$ cat config.mk
export PLATFORM = ihp-sg13g2
export DESIGN_NAME = sb3320_path_sequencer_flat
export DESIGN_NICKNAME = d
export VERILOG_FILES = /design/src/rtl/sb3320_path_sequencer_if.sv /design/src/rtl/sb3320_path_sequencer.sv /design/src/flat_wrapper.sv
export SDC_FILE = /design/constraint.sdc
export NUM_CORES = 1
export LEC_CHECK = 0
export BUFFER_PORTS_ARGS = -buffer_cell sg13g2_buf_2
export CAP_MARGIN = 15
export CORE_UTILIZATION = 60
export DETAILED_ROUTE_END_ITERATION = 8
export PLACE_DENSITY = 0.84
export SLEW_MARGIN = 20
export SYNTH_ARGS = -nofsm -noshare
export SYNTH_HDL_FRONTEND = slang
export SYNTH_SLANG_ARGS = --single-unit
$ cat constraint.sdc
create_clock -name clk_50 -period 2.9 [get_ports clk_50]
set_input_delay 0.435 -clock clk_50 [delete_from_list [all_inputs] [get_ports clk_50]]
set_output_delay 0.435 -clock clk_50 [all_outputs]
set_load 0.005 [all_outputs]
$ cat src/rtl/sb3320_path_sequencer_if.sv
// Planner / line-follower handshake bundle for the path sequencer.
// master: path source and junction events; slave: the sequencer.
interface sb3320_path_sequencer_if #(
  parameter int NODE_W   = 5,
  parameter int PATH_LEN = 10
);
  logic                         path_valid;
  logic [NODE_W*PATH_LEN-1:0]   path_in;
  logic                         node_reached;
  logic [NODE_W-1:0]            prev_node;
  logic [NODE_W-1:0]            curr_node;
  logic [NODE_W-1:0]            next_node;
  logic                         dir_start;
  logic [3:0]                   remaining;
  logic                         busy;
  logic                         goal_reached;
  logic                         path_error;

  modport master (
    output path_valid,
    output path_in,
    output node_reached,
    input  prev_node,
    input  curr_node,
    input  next_node,
    input  dir_start,
    input  remaining,
    input  busy,
    input  goal_reached,
    input  path_error
  );

  modport slave (
    input  path_valid,
    input  path_in,
    input  node_reached,
    output prev_node,
    output curr_node,
    output next_node,
    output dir_start,
    output remaining,
    output busy,
    output goal_reached,
    output path_error
  );
endinterface

$ cat src/rtl/sb3320_path_sequencer.sv
// Walks a latched planner path one junction at a time and emits
// {prev,curr,next} triples with a dir_start pulse per triple.
// Ports: clk_50, reset (async, active-high), bus (slave):
//   in : path_valid, path_in, node_reached
//   out: prev/curr/next_node, dir_start, remaining, busy,
//        goal_reached, path_error
module sb3320_path_sequencer #(
  parameter int NODE_W   = 5,
  parameter int PATH_LEN = 10,
  parameter int PAD_NODE = 27
) (
  input  logic                   clk_50,
  input  logic                   reset,
  sb3320_path_sequencer_if.slave bus
);

  localparam int IDX_W = 4;
  localparam logic [NODE_W-1:0] PAD  = NODE_W'(PAD_NODE);
  localparam logic [IDX_W-1:0]  LAST = IDX_W'(PATH_LEN - 1);

  typedef enum logic [2:0] {
    S_IDLE,
    S_SCAN,
    S_RUN,
    S_DONE,
    S_ERROR
  } state_t;

  state_t                           r_state;
  state_t                           w_state_nx;
  logic [PATH_LEN-1:0][NODE_W-1:0]  r_slot;
  logic [IDX_W-1:0]                 r_idx;
  logic [IDX_W-1:0]                 w_idx_nx;
  logic [NODE_W-1:0]                r_prev;
  logic [NODE_W-1:0]                r_curr;
  logic [NODE_W-1:0]                r_next;
  logic [NODE_W-1:0]                w_prev_nx;
  logic [NODE_W-1:0]                w_curr_nx;
  logic [NODE_W-1:0]                w_next_nx;
  logic [IDX_W-1:0]                 r_rem;
  logic [IDX_W-1:0]                 w_rem_nx;
  logic                             r_dir;
  logic                             w_dir_nx;
  logic                             r_busy;
  logic                             r_goal;
  logic                             r_err;
  logic                             w_load;

  logic [IDX_W-1:0]                 w_im1;
  logic [IDX_W-1:0]                 w_im2;
  logic [NODE_W-1:0]                w_slot_i;
  logic [NODE_W-1:0]                w_slot_m1;
  logic [NODE_W-1:0]                w_slot_m2;

  assign w_im1 = r_idx - 1'b1;
  assign w_im2 = r_idx - 2'd2;

  // Slot reads at idx, idx-1, idx-2. Underflowed indices
  // match no slot and read as padding.
  always_comb begin
    w_slot_i  = PAD;
    w_slot_m1 = PAD;
    w_slot_m2 = PAD;
    for (int i = 0; i < PATH_LEN; i++) begin
      if (IDX_W'(i) == r_idx) w_slot_i  = r_slot[i];
      if (IDX_W'(i) == w_im1) w_slot_m1 = r_slot[i];
      if (IDX_W'(i) == w_im2) w_slot_m2 = r_slot[i];
    end
  end

  always_comb begin
    w_state_nx = r_state;
    w_idx_nx   = r_idx;
    w_prev_nx  = r_prev;
    w_curr_nx  = r_curr;
    w_next_nx  = r_next;
    w_rem_nx   = r_rem;
    w_dir_nx   = 1'b0;
    w_load     = 1'b0;
    unique case (r_state)
      S_IDLE, S_DONE, S_ERROR: begin
        if (bus.path_valid) begin
          w_load     = 1'b1;
          w_idx_nx   = LAST;
          w_state_nx = S_SCAN;
        end
      end
      S_SCAN: begin
        if (w_slot_i == PAD && r_idx != '0) begin
          w_idx_nx = w_im1;
        end else if (w_slot_i == PAD) begin
          w_state_nx = S_ERROR;
        end else begin
          w_prev_nx  = PAD;
          w_curr_nx  = w_slot_i;
          w_next_nx  = (r_idx != '0) ? w_slot_m1 : PAD;
          w_rem_nx   = r_idx;
          w_dir_nx   = 1'b1;
          w_state_nx = (r_idx != '0) ? S_RUN : S_DONE;
        end
      end
      S_RUN: begin
        if (bus.node_reached) begin
          // A pad where the bot is about to stand, or one hop
          // beyond it, means the path is broken mid-way.
          if (w_slot_m1 == PAD) begin
            w_state_nx = S_ERROR;
          end else if (w_im1 == '0) begin
            w_idx_nx   = '0;
            w_prev_nx  = r_curr;
            w_curr_nx  = r_next;
            w_next_nx  = PAD;
            w_rem_nx   = '0;
            w_dir_nx   = 1'b1;
            w_state_nx = S_DONE;
          end else if (w_slot_m2 == PAD) begin
            w_state_nx = S_ERROR;
          end else begin
            w_idx_nx   = w_im1;
            w_prev_nx  = r_curr;
            w_curr_nx  = r_next;
            w_next_nx  = w_slot_m2;
            w_rem_nx   = w_im1;
            w_dir_nx   = 1'b1;
          end
        end
      end
      default: begin
        w_state_nx = S_IDLE;
      end
    endcase
  end

  always_ff @(posedge clk_50 or posedge reset) begin
    if (reset) begin
      r_state <= S_IDLE;
      r_slot  <= {PATH_LEN{PAD}};
      r_idx   <= '0;
      r_prev  <= PAD;
      r_curr  <= PAD;
      r_next  <= PAD;
      r_rem   <= '0;
      r_dir   <= 1'b0;
      r_busy  <= 1'b0;
      r_goal  <= 1'b0;
      r_err   <= 1'b0;
    end else begin
      r_state <= w_state_nx;
      if (w_load) r_slot <= bus.path_in;
      r_idx   <= w_idx_nx;
      r_prev  <= w_prev_nx;
      r_curr  <= w_curr_nx;
      r_next  <= w_next_nx;
      r_rem   <= w_rem_nx;
      r_dir   <= w_dir_nx;
      r_busy  <= (w_state_nx == S_SCAN) ||
                 (w_state_nx == S_RUN);
      r_goal  <= (w_state_nx == S_DONE);
      r_err   <= (w_state_nx == S_ERROR);
    end
  end

  assign bus.prev_node    = r_prev;
  assign bus.curr_node    = r_curr;
  assign bus.next_node    = r_next;
  assign bus.remaining    = r_rem;
  assign bus.dir_start    = r_dir;
  assign bus.busy         = r_busy;
  assign bus.goal_reached = r_goal;
  assign bus.path_error   = r_err;

endmodule

$ cat src/flat_wrapper.sv
// flat-port wrapper written by rule: the top's interface ports become plain ports
module sb3320_path_sequencer_flat 
#(
  parameter int NODE_W   = 5,
  parameter int PATH_LEN = 10,
  parameter int PAD_NODE = 27
)
  (clk_50, reset, bus_path_valid, bus_path_in, bus_node_reached, bus_prev_node, bus_curr_node, bus_next_node, bus_dir_start, bus_remaining, bus_busy, bus_goal_reached, bus_path_error);
  sb3320_path_sequencer_if #(.NODE_W(NODE_W), .PATH_LEN(PATH_LEN)) bus_i ();
  input  logic clk_50;
  input  logic reset;
  input wire logic [$bits(bus_i.path_valid)-1:0] bus_path_valid;
  input wire logic [$bits(bus_i.path_in)-1:0] bus_path_in;
  input wire logic [$bits(bus_i.node_reached)-1:0] bus_node_reached;
  output wire logic [$bits(bus_i.prev_node)-1:0] bus_prev_node;
  output wire logic [$bits(bus_i.curr_node)-1:0] bus_curr_node;
  output wire logic [$bits(bus_i.next_node)-1:0] bus_next_node;
  output wire logic [$bits(bus_i.dir_start)-1:0] bus_dir_start;
  output wire logic [$bits(bus_i.remaining)-1:0] bus_remaining;
  output wire logic [$bits(bus_i.busy)-1:0] bus_busy;
  output wire logic [$bits(bus_i.goal_reached)-1:0] bus_goal_reached;
  output wire logic [$bits(bus_i.path_error)-1:0] bus_path_error;
  assign bus_i.path_valid = bus_path_valid;
  assign bus_i.path_in = bus_path_in;
  assign bus_i.node_reached = bus_node_reached;
  assign bus_prev_node = bus_i.prev_node;
  assign bus_curr_node = bus_i.curr_node;
  assign bus_next_node = bus_i.next_node;
  assign bus_dir_start = bus_i.dir_start;
  assign bus_remaining = bus_i.remaining;
  assign bus_busy = bus_i.busy;
  assign bus_goal_reached = bus_i.goal_reached;
  assign bus_path_error = bus_i.path_error;
  sb3320_path_sequencer #(.NODE_W(NODE_W), .PATH_LEN(PATH_LEN), .PAD_NODE(PAD_NODE)) u_core (.clk_50(clk_50), .reset(reset), .bus(bus_i));
endmodule
==> reports/qor.yml, run 1 <==
sta:
  setup_viol_count_final: 0
  drv_fanout: 1
  grt_setup_unrepaired: "false"
  slew_headroom: 0.8223
  skew_ns: 0.007834
  worst_pin_slew_ns: 0.4457
  fin_crit_sh: 0.8908
  slew_violations: 0
  fin_crit_ns: 2.583
  max_freq_mhz: 387.1
  hold_viol: 0
  tns_ns: 0
pwr:
  p_leak_nw: 359.8
  peakVddDrop_mv: 9.092
  p_per_area_nw_per_um2: 532.1
finish:
  area_delta_synth_final_pct: 9.784
  drive_above_1_share: 0.1525
  finish.net_count: 763
  final_core_util: 0.6810
  antenna_cells: 0
global_route:
  grt-ovfl-total: 0
  grt_pass1_vias: 4911
  grt_pass1_wl_mm: 32.70
  grt_util_all_layers: 0.1103
  grt_antenna_before_repair: 0
  grt_max_degree: 17
clock_tree:
  cts_resized: 0
  clk_latency_ns: 0.34
  clk_pin_slew_ns: 0.03
  cts_tree: "done"
  postCtsSetupRepairBufs: 0
  cts_inserted_buffers: 17
  cts_buffer_depth: 2
  clock-sinks: 79
  cts.hold.buffers_added: 0
  htreeDepth: 4
  clock-root-buffer: "buf_4"
logic_synthesis:
  synth_area_um2: 9328
  syn_area_per_cell_um2: 15.78
  ys_types: 37
  yosys.area.top_type: "dfrbpq_1"
  synthFlopType: "dfrbpq_1"
  ys_seq_area_frac: 0.4149
  syn_inst: 591
  ys_seq_elements: 79
  synth_warnings: 1
  synthesis.nets: 645
  synth_area_leaders: "dfrbpq_1 41%, mux2_1 8.9%, a21oi_1 5.3%"
  synth_top_area_share: 0.4149
worst_setup_path:
  slowest_delay_ns: 0.24
  timing.critical_path.to_type: "register"
  crit_slowest_cell: "dfrbpq_1"
  cp.arrival_ns: 2.80
  critical_path.startpoint: "u_core.r_idx[0]$_DFFE_PP0P_"
  required_ns: 3.11
  path_cells: "buf_1 -> buf_1 -> buf_1 -> mux2_1 -> and3_1 -> a221oi_1 -> a22oi_1 -> a21oi_1 -> a21o_2 -> and2_2 -> nor2_2 -> buf_1 -> mux2_1"
  crit_buf_inv: 4
  path_common_cell: "buf_1"
  r2r_start: "u_core.r_idx[0]$_DFFE_PP0P_"
  setup.worst_path.start_class: "register"
  crit_family: "compound AO/OA/AOI/OAI gates"
  cp_max_fo: 8
  critPathKind: "register to register"
floorplanning:
  die-height_um: 159.7
  taps: 0
  boundaryPins: 77
  die_x_um: 159.7
  core_area_um2: 15040
  die_area_um2: 25500
  initial_core_util: 0.6203
  row_count: 32
drt:
  vias: 4984
  routed_wirelength_mm: 20.50
  first_pass_iters: 5
  drt_iter0_drc: 609
  metal2Wirelength_mm: 9.783
  wire_per_inst_um: 28.96
  final_antenna_net_count: 0
  remaining_drc_errors: 0
  drt-vias-per-instance: 7.040
  metal3WireLength_mm: 8.674
  metal4_length_mm: 1.883
flow_run:
  cap_violations: 0
status:
  violations: "fanout limit"
  run_status: "complete, but fails checks"
placement:
  gp_congestion: 0.5618
  portBuffers: 76
  hpwl_mm: 16.27
hold_path:
  worstHoldPathType: "primary input to register"
  hp-start: "bus_path_in[11]"
layout by cell type, fill, tap and decap left out:
master,netlist,layout
nor2b_1,11,11
a22oi_1,25,25
nor4_2,1,1
nor4_1,3,3
mux4_1,2,2
and4_1,2,2
or3_1,2,2
nand3b_1,12,12
dfrbpq_1,79,79
nor2_2,2,2
inv_1,32,33
nand2_1,33,33
mux2_1,46,46
nand3_1,21,21
buf_8,12,16
o21ai_1,48,48
and3_2,2,2
nand2b_2,1,1
nor2_1,58,58
buf_1,19,68
and2_2,1,1
a21oi_1,55,55
nand4_1,7,7
nor2b_2,4,4
buf_4,2,1
a21o_1,12,12
buf_2,11,78
a221oi_1,13,13
inv_2,1,1
or2_1,12,12
nand2b_1,20,20
xnor2_1,5,5
and2_1,14,14
a21o_2,1,1
and3_1,12,12
nor3_1,7,7
per-stage QoR:
step / setup slack, ns / std cells / instance area, um^2 / power (mW) / hold WS [ns]
after floorplan: 0.8859 / 591 / 9328 / 4.215 / 0.2778
after global placement: 0.4757 / 690 / 9843 / 4.610 / 0.2896
after detailed placement: 0.3867 / 690 / 9843 / 4.708 / 0.2911
after CTS: 0.3667 / 708 / 10240 / 5.421 / 0.2120
after global routing: 0.1591 / 708 / 10240 / 5.777 / 0.1822
final: 0.3167 / 708 / 10240 / 5.449 / 0.2265
synthesized netlist by cell type, drive strengths merged (7+ instances only):
cell	n
nor2	60
nand3	21
dfrbpq	79
nand3b	12
nor2b	15
nand2	33
a21oi	55
inv	33
a21o	13
nand4	7
buf	47
and3	14
and2	15
a221oi	13
mux2	46
nor3	7
nand2b	21
a22oi	25
o21ai	48
or2	12
where the power goes:
part / switching, mW / internal [mW]
Clock: 0.282 / 0.417
Combinational: 1.22 / 1.05
Sequential: 0.318 / 2.16
state kept, by name, summed over array words and instances (netlist names):
| register | flops |
|---|---|
| u_core.bus.goal_reached | 1 |
| u_core.r_slot | 50 |
| u_core.bus.curr_node | 5 |
| u_core.bus.next_node | 5 |
| u_core.r_state | 2 |
| u_core.bus.prev_node | 5 |
| u_core.bus.remaining | 4 |
| u_core.r_idx | 4 |
| u_core.bus.busy | 1 |
| u_core.bus.dir_start | 1 |
| u_core.bus.path_error | 1 |
worst reg2reg max path, stage delays in order, from the launching register on:
cell,delay [ns]
dfrbpq_1,0.24
buf_1,0.19
buf_1,0.18
buf_1,0.19
mux2_1,0.19
and3_1,0.09
a221oi_1,0.18
a22oi_1,0.15
a21oi_1,0.24
a21o_2,0.23
and2_2,0.13
nor2_2,0.06
buf_1,0.19
mux2_1,0.18
routing by layer:
metal,share of wire,vias to the layer above,track usage
Metal2,0.48,2287,0.2828
Metal1,-,2366,-
Metal5,0.0079,-,0
Metal4,0.092,20,0.01030
Metal3,0.42,311,0.1640
logic make-up (layout without fill, tap and decap cells):
family | Yosys count | after routing | synth area share
flip-flops | 79 | 79 | 0.4149
AND/OR/NAND/NOR | 225 | 225 | 0.2192
XOR/XNOR | 5 | 5 | 0.007781
AO/OA/AOI/OAI | 154 | 154 | 0.1674
multiplexers | 48 | 48 | 0.09766
buffers and inverters | 80 | 197 | 0.09299
cell type report:
type / instances / area (um^2)
Fill cell: 751 / 4797
Multi-Input combinational cell: 432 / 4590
Sequential cell: 79 / 3870
Timing Repair Buffer: 146 / 1201
Clock buffer: 17 / 391.9
Inverter: 33 / 181.4
Clock inverter: 1 / 5.443
path summary, 6_finish.rpt:
check | endpoint | slack, ns | cells past startpoint
worst max register to register | u_core.bus.next_node[1]$_DFFE_PP1P_ | 0.32 | 13
worst min register to register | u_core.bus.prev_node[1]$_DFFE_PP1P_ | 0.30 | 2
worst max-delay path | u_core.bus.next_node[1]$_DFFE_PP1P_ | 0.32 | 13
worst min-delay path | u_core.r_slot[11]$_DFFE_PP1P_ | 0.23 | 2
min in group asynchronous | u_core.r_slot[4]$_DFFE_PP1P_ | 0.49 | 2
max in group asynchronous | u_core.r_slot[39]$_DFFE_PP1P_ | 1.78 | 5
(Power assumes the default switching activity.)
==> inputs of run 2 (changes only) <==
Settings changed: CORE_ASPECT_RATIO from default to 1.1, CORE_UTILIZATION 60 to 59, PLACE_DENSITY 0.84 to 0.83.
Clock period 2.9 ns to 2.5 ns, I/O delays scaled along.
==> run 2 against run 1 <==
The flow still finishes with violations (fanout limit). Clock-buffer cell count unchanged. Clock power increased by 16%. Routed wire length increased by 0.88%. Total power increased by 17%. Fmax increased by 9.6%. Via count increased by 0.90%. Core utilization decreased by 0.72 points. Die area increased by 1.4%. First-iteration DRC count decreased by 29%. Clock skew increased by 0.0019 ns. Sequential power increased by 16%. Largest power group unchanged. Highest routed layer unchanged.
==> reports/qor.yml, run 2 (synthesis results as in run 1) <==
sta:
  hold_viol: 0  # unchanged
  skew_ns: 0.009722  # was 0.007834 ns
  slew_violations: 0  # unchanged
  worst_pin_slew_ns: 0.5461  # was 0.4457 ns
  setup_viol_count_final: 0  # unchanged
  max_freq_mhz: 424.3  # was 387.1 MHz
  fin_crit_ns: 2.357  # was 2.583 ns
  tns_ns: 0  # unchanged
  drv_fanout: 1  # unchanged
  slew_headroom: 0.7822  # was 0.8223
  fin_crit_sh: 0.9427  # was 0.8908
  grt_setup_unrepaired: "false"  # unchanged
global_route:
  use_metal3: 0.1672  # was 0.1640
  grt_util_metal2: 0.2664  # was 0.2828
  grt_max_degree: 17  # unchanged
  grt-ovfl-total: 0  # unchanged
  grt_pass1_vias: 4935  # was 4911
  use_metal4: 0.01282  # was 0.01030
  grt_pass1_wl_mm: 32.35  # was 32.70 mm
  grt_util_all_layers: 0.1086  # was 0.1103
  top_usage_layer: "Metal2"  # unchanged
  grt_antenna_before_repair: 0  # unchanged
floorplanning:
  taps: 0  # unchanged
  boundaryPins: 77  # unchanged
  die_x_um: 154.9  # was 159.7 um
  die_area_um2: 25850  # was 25500 um^2
  row_count: 34  # was 32
  core_area_um2: 15360  # was 15040 um^2
  initial_core_util: 0.6073  # was 0.6203
  die-height_um: 166.9  # was 159.7 um
worst_setup_path:
  cp.arrival_ns: 2.58  # was 2.80 ns
  critPathKind: "register to register"  # unchanged
  path_cells: "buf_1 -> buf_1 -> or2_1 -> o21ai_1 -> a221oi_1 -> o21ai_1 -> nor4_1 -> a22oi_1 -> nor2b_2 -> nor2_2 -> buf_1 -> mux2_1"  # was buf_1 -> buf_1 -> buf_1 -> mux2_1 -> and3_1 -> a221oi_1 -> a22oi_1 -> a21oi_1 -> a21o_2 -> and2_2 -> nor2_2 -> buf_1 -> mux2_1
  crit_buf_inv: 3  # was 4
  cp_max_fo: 8  # unchanged
  slowest_delay_ns: 0.25  # was 0.24 ns
  crit_family: "simple AND/OR/NAND/NOR gates"  # was compound AO/OA/AOI/OAI gates
  timing.critical_path.to_type: "register"  # unchanged
  path_common_cell: "buf_1"  # unchanged
  setup.worst_path.start_class: "register"  # unchanged
  crit_slowest_cell: "dfrbpq_1"  # unchanged
  required_ns: 2.72  # was 3.11 ns
drt:
  metal4_length_mm: 1.849  # was 1.883 mm
  drt-vias-per-instance: 6.985  # was 7.040
  remaining_drc_errors: 0  # unchanged
  metal2Wirelength_mm: 9.844  # was 9.783 mm
  metal3WireLength_mm: 8.953  # was 8.674 mm
  routed_wirelength_mm: 20.68  # was 20.50 mm
  first_pass_iters: 4  # was 5
  final_antenna_net_count: 0  # unchanged
  wire_per_inst_um: 28.73  # was 28.96 um
  drt_iter0_drc: 430  # was 609
  vias: 5029  # was 4984
clock_tree:
  clk_latency_ns: 0.34  # about the same
  cts_tree: "done"  # unchanged
  clock-root-buffer: "buf_4"  # unchanged
  postCtsSetupRepairBufs: 0  # unchanged
  clock-sinks: 79  # unchanged
  cts_buffer_depth: 2  # unchanged
  cts.hold.buffers_added: 0  # unchanged
  cts_inserted_buffers: 17  # unchanged
  htreeDepth: 4  # unchanged
  clk_pin_slew_ns: 0.03  # about the same
  cts_resized: 0  # unchanged
placement:
  portBuffers: 76  # unchanged
  hpwl_mm: 16.49  # was 16.27 mm
  dp.cells: 702  # was 690
  gp_congestion: 0.5817  # was 0.5618
finish:
  antenna_cells: 0  # unchanged
  drive_above_1_share: 0.1583  # was 0.1525
  regMostFlops: "u_core.r_slot"  # unchanged
  finish.net_count: 775  # was 763
  largest_reg_flops: 50  # unchanged
  finalNonFillerCells: 720  # was 708
  layout_common_cells: "82 x buf_2, 79 x dfrbpq_1, 74 x buf_1"  # was 79 x dfrbpq_1, 78 x buf_2, 68 x buf_1
  mostFrequentLayoutCell: "buf_2"  # was dfrbpq_1
  nFillCells: 778  # was 751
  area_delta_synth_final_pct: 10.95  # was 9.784%
hold_path:
  worstHoldPathType: "primary input to register"  # unchanged
pwr:
  p_leak_nw: 372.2  # was 359.8 nW
  peakVddDrop_mv: 6.727  # was 9.092 mV
  p_per_area_nw_per_um2: 613.4  # was 532.1 nW/um^2
flow_run:
  cap_violations: 0  # unchanged
status:
  violations: "fanout limit"  # unchanged
  run_status: "complete, but fails checks"  # unchanged
[run 2: cell count changes in the layout (fill, tap and decap cells not counted), sizes merged]
cell,previous run,this run
buf,163,175
[run 2: metal layers]
| metal | share of wire | up-vias |
|---|---|---|
| Metal1 | - | 2391 |
| Metal2 | 0.48 | 2308 |
| Metal3 | 0.43 | 319 |
| Metal4 | 0.089 | 11 |
| Metal5 | 0.0017 | - |
[run 2: per-stage QoR]
step / power (mW) / area (um^2) / hold WS [ns] / utilization / setup slack [ns]
final: 6.349 / 10350 / 0.1644 / 0.6738 / 0.1433
after global routing: 6.709 / 10350 / 0.1135 / 0.6738 / 0.02704
after CTS: 6.305 / 10350 / 0.1469 / 0.6738 / 0.2072
after detailed placement: 5.482 / 9952 / 0.2983 / 0.6479 / 0.2297
after global placement: 5.382 / 9945 / 0.2895 / 0.6474 / 0.3229
after floorplan: 4.889 / 9328 / 0.2778 / - / 0.5459
[run 2: final timing paths]
kind                                                startpoint  slack, ns                                  end  depth (start not counted)
min reg2reg                u_core.bus.prev_node[3]$_DFFE_PP1P_       0.31  u_core.bus.prev_node[3]$_DFFE_PP1P_                          2
max in group asynchronous                                reset       1.52        u_core.r_slot[44]$_DFFE_PP1P_                          5
max reg2reg                        u_core.r_idx[0]$_DFFE_PP0P_       0.14  u_core.bus.remaining[0]$_DFFE_PP0P_                         12
max                                u_core.r_idx[0]$_DFFE_PP0P_       0.14  u_core.bus.remaining[0]$_DFFE_PP0P_                         12
min in group asynchronous                                reset       0.49        u_core.r_slot[48]$_DFFE_PP1P_                          3
min                                            bus_path_in[23]       0.16        u_core.r_slot[23]$_DFFE_PP1P_                          2
[run 2: report_power, final]
part / internal [mW] / total, mW / switching [mW]
clock network: 0.483 / 0.808 / 0.325
registers: 2.51 / 2.88 / 0.367
logic: 1.25 / 2.66 / 1.42
[run 2: worst register-to-register path, stage by stage, from the launching register on]
cell,delay [ns]
dfrbpq_1,0.25
buf_1,0.22
buf_1,0.18
or2_1,0.20
o21ai_1,0.09
a221oi_1,0.19
o21ai_1,0.14
nor4_1,0.19
a22oi_1,0.14
nor2b_2,0.15
nor2_2,0.12
buf_1,0.20
mux2_1,0.18
[run 2: final cells by class]
type                       instances  area, um^2  area share
sequential                        79        3870      0.3739
multi-input combinational        432        4590      0.4435
inverter                          33       181.4     0.01753
timing repair buffer             158        1310      0.1266
clock inverter                     1       5.443   0.0005259
clock buffer                      17       391.9     0.03787
==> inputs of run 3 (changes only) <==
Settings changed: SETUP_SLACK_MARGIN from default to 0.15.
==> run 3 against run 2 <==
The run still ends with fanout limit unresolved. Largest power group unchanged. Non-clock buffer count rose by 2. Highest routed layer unchanged. Die area is the same. First-iteration DRC count is 7.4% higher. Clock power about the same. Cell count increased by 0.28%. Critical path type unchanged. Routed wire length about the same. Clock-buffer cell count unchanged. Worst hold slack better by 0.0024 ns. Sequential share of layout area down 0.072 points.
==> reports/qor.yml, run 3 (synthesis results as in run 1) <==
status:
  run_status: "complete, but fails checks"  # unchanged
  violations: "fanout limit"  # unchanged
placement:
  hpwl_mm: 16.49  # unchanged
  gp_congestion: 0.5817  # unchanged
  portBuffers: 76  # unchanged
drt:
  drt-vias-per-instance: 6.935  # was 6.985
  vias: 5007  # was 5029
  drt_iter0_drc: 462  # was 430
  metal2Wirelength_mm: 9.934  # was 9.844 mm
  routed_wirelength_mm: 20.67  # was 20.68 mm
  metal4_length_mm: 1.729  # was 1.849 mm
  metal3WireLength_mm: 8.881  # was 8.953 mm
  remaining_drc_errors: 0  # unchanged
  first_pass_iters: 5  # was 4
  final_antenna_net_count: 0  # unchanged
  wire_per_inst_um: 28.62  # was 28.73 um
worst_setup_path:
  crit_family: "simple AND/OR/NAND/NOR gates"  # unchanged
  critPathKind: "register to register"  # unchanged
  timing.critical_path.to_type: "register"  # unchanged
  r2r_start: "u_core.r_idx[2]$_DFFE_PP0P_"  # was u_core.r_idx[0]$_DFFE_PP0P_
  path_cells: "buf_1 -> buf_1 -> nand2b_1 -> nor2_1 -> a221oi_1 -> nand4_1 -> a21oi_1 -> a22oi_1 -> nor2b_2 -> nor2_2 -> buf_1 -> mux2_1"  # was buf_1 -> buf_1 -> or2_1 -> o21ai_1 -> a221oi_1 -> o21ai_1 -> nor4_1 -> a22oi_1 -> nor2b_2 -> nor2_2 -> buf_1 -> mux2_1
  path_common_cell: "buf_1"  # unchanged
  required_ns: 2.71  # was 2.72 ns
  critPathCapture: "u_core.bus.remaining[2]$_DFFE_PP0P_"  # was u_core.bus.remaining[0]$_DFFE_PP0P_
  critical_path.startpoint: "u_core.r_idx[2]$_DFFE_PP0P_"  # was u_core.r_idx[0]$_DFFE_PP0P_
  slowest_delay_ns: 0.25  # about the same
  crit_slowest_cell: "dfrbpq_1"  # unchanged
  crit_buf_inv: 3  # unchanged
  worst-path-stages: 12  # unchanged
  reg2reg_to: "u_core.bus.remaining[2]$_DFFE_PP0P_"  # was u_core.bus.remaining[0]$_DFFE_PP0P_
  setup.worst_path.start_class: "register"  # unchanged
  cp.arrival_ns: 2.45  # was 2.58 ns
  r2r_slack_ns: 0.26  # was 0.14 ns
  cp_max_fo: 8  # unchanged
  rr_worst_depth: 12  # unchanged
clock_tree:
  cts_tree: "done"  # unchanged
  clk_pin_slew_ns: 0.03  # about the same
  clock-root-buffer: "buf_4"  # unchanged
  htreeDepth: 4  # unchanged
  cts_inserted_buffers: 17  # unchanged
  cts.hold.buffers_added: 0  # unchanged
  clk_latency_ns: 0.34  # about the same
  cts_buffer_depth: 2  # unchanged
  clock-sinks: 79  # unchanged
finish:
  finish.net_count: 777  # was 775
  layout_common_cells: "84 x buf_2, 79 x dfrbpq_1, 74 x buf_1"  # was 82 x buf_2, 79 x dfrbpq_1, 74 x buf_1
  drive_above_1_share: 0.1620  # was 0.1583
  antenna_cells: 0  # unchanged
  regMostFlops: "u_core.r_slot"  # unchanged
  largest_reg_flops: 50  # unchanged
  area_delta_synth_final_pct: 11.17  # was 10.95%
  mostFrequentLayoutCell: "buf_2"  # unchanged
  final_core_util: 0.6751  # was 0.6738
pwr:
  swShare: 0.3313  # was 0.3320
  combPwrFrac: 0.421  # was 0.420
  intPower_mw: 4.253  # was 4.241 mW
  p_clk_frac: 0.127  # about the same
  p_leak_nw: 371.4  # was 372.2 nW
  peakVddDrop_mv: 7.043  # was 6.727 mV
  switchingPower_mw: 2.108  # about the same
  pwr-share-seq: 0.452  # was 0.453
  p_per_area_nw_per_um2: 613.5  # was 613.4 nW/um^2
sta:
  hold_viol: 0  # unchanged
  slew_violations: 0  # unchanged
  grt_setup_unrepaired: "false"  # unchanged
  fin_crit_sh: 0.8950  # was 0.9427
  max_freq_mhz: 446.9  # was 424.3 MHz
  fin_crit_ns: 2.237  # was 2.357 ns
  skew_ns: 0.009433  # was 0.009722 ns
  tns_ns: 0  # unchanged
  worst_pin_slew_ns: 0.5518  # was 0.5461 ns
  setup_viol_count_final: 0  # unchanged
  slew_headroom: 0.7799  # was 0.7822
  drv_fanout: 1  # unchanged
global_route:
  grt-ovfl-total: 0  # unchanged
  grt_antenna_before_repair: 0  # unchanged
  grt_util_all_layers: 0.1086  # unchanged
  grt_pass1_wl_mm: 32.35  # unchanged
  grt_max_degree: 17  # unchanged
  grt_pass1_vias: 4935  # unchanged
floorplanning:
  row_count: 34  # unchanged
  die_x_um: 154.9  # unchanged
  initial_core_util: 0.6073  # unchanged
  die-height_um: 166.9  # unchanged
  taps: 0  # unchanged
  boundaryPins: 77  # unchanged
  die_area_um2: 25850  # unchanged
  core_area_um2: 15360  # unchanged
hold_path:
  worstHoldPathType: "primary input to register"  # unchanged
flow_run:
  cap_violations: 0  # unchanged
[run 3: changes by cell type in the layout (fill, tap and decap cells not counted), sizes merged]
cell,delta
buf,+2
[run 3: stage by stage]
stage	area [um^2]	total power [mW]	hold WS, ns	setup WS [ns]	instances
3_5_place_dp	9952	5.482	0.2983	0.2297	702
5_1_grt	10370	6.726	0.1135	0.1708	722
3_3_place_gp	9945	5.382	0.2895	0.3229	701
4_1_cts	10350	6.305	0.1469	0.2072	720
6_report	10370	6.362	0.1668	0.2625	722
2_1_floorplan	9328	4.889	0.2778	0.5459	591
[run 3: how the worst min path moves through the flow]
stage | endpoint | cells past startpoint | from
finish | u_core.r_slot[23]$_DFFE_PP1P_ | 2 | bus_path_in[23]
global route | u_core.r_slot[13]$_DFFE_PP1P_ | 2 | bus_path_in[13]
CTS | u_core.r_slot[35]$_DFFE_PP1P_ | 2 | bus_path_in[35]
detailed placement | u_core.bus.prev_node[4]$_DFFE_PP1P_ | 2 | u_core.bus.prev_node[4]$_DFFE_PP1P_
global placement | u_core.bus.prev_node[4]$_DFFE_PP1P_ | 2 | u_core.bus.prev_node[4]$_DFFE_PP1P_
floorplan | u_core.bus.prev_node[2]$_DFFE_PP0P_ | 2 | u_core.bus.prev_node[2]$_DFFE_PP0P_
[run 3: layout make-up]
class | instances | area, um^2
fillers | 777 | 4991
multi-input cells | 432 | 4592
flip-flops and latches | 79 | 3870
repair buffers | 160 | 1328
clock buffers | 17 | 391.9
inverters | 33 | 181.4
clock inverters | 1 | 5.443
[run 3: what timing repair did]
item | in CTS | in global routing
endpoints found under the setup margin | 0 | 17
setup buffers | 0 | 2
hold endpoints to repair | 0 | 0
resized for setup | 0 | 3
[run 3: power by group through the flow]
stage | Combinational (mW) | Clock (mW) | Sequential, mW
floorplan | 2.16 | 0 | 2.73
global placement | 2.51 | 0 | 2.87
detailed placement | 2.59 | 0 | 2.89
CTS | 2.61 | 0.821 | 2.87
global route | 2.91 | 0.875 | 2.94
finish | 2.68 | 0.805 | 2.88
[run 3: metal layers]
metal / track usage / share of wire / vias up
Metal1: - / - / 2395
Metal2: 0.2664 / 0.48 / 2298
Metal3: 0.1672 / 0.43 / 300
Metal4: 0.01282 / 0.084 / 14
Metal5: 0 / 0.0058 / -
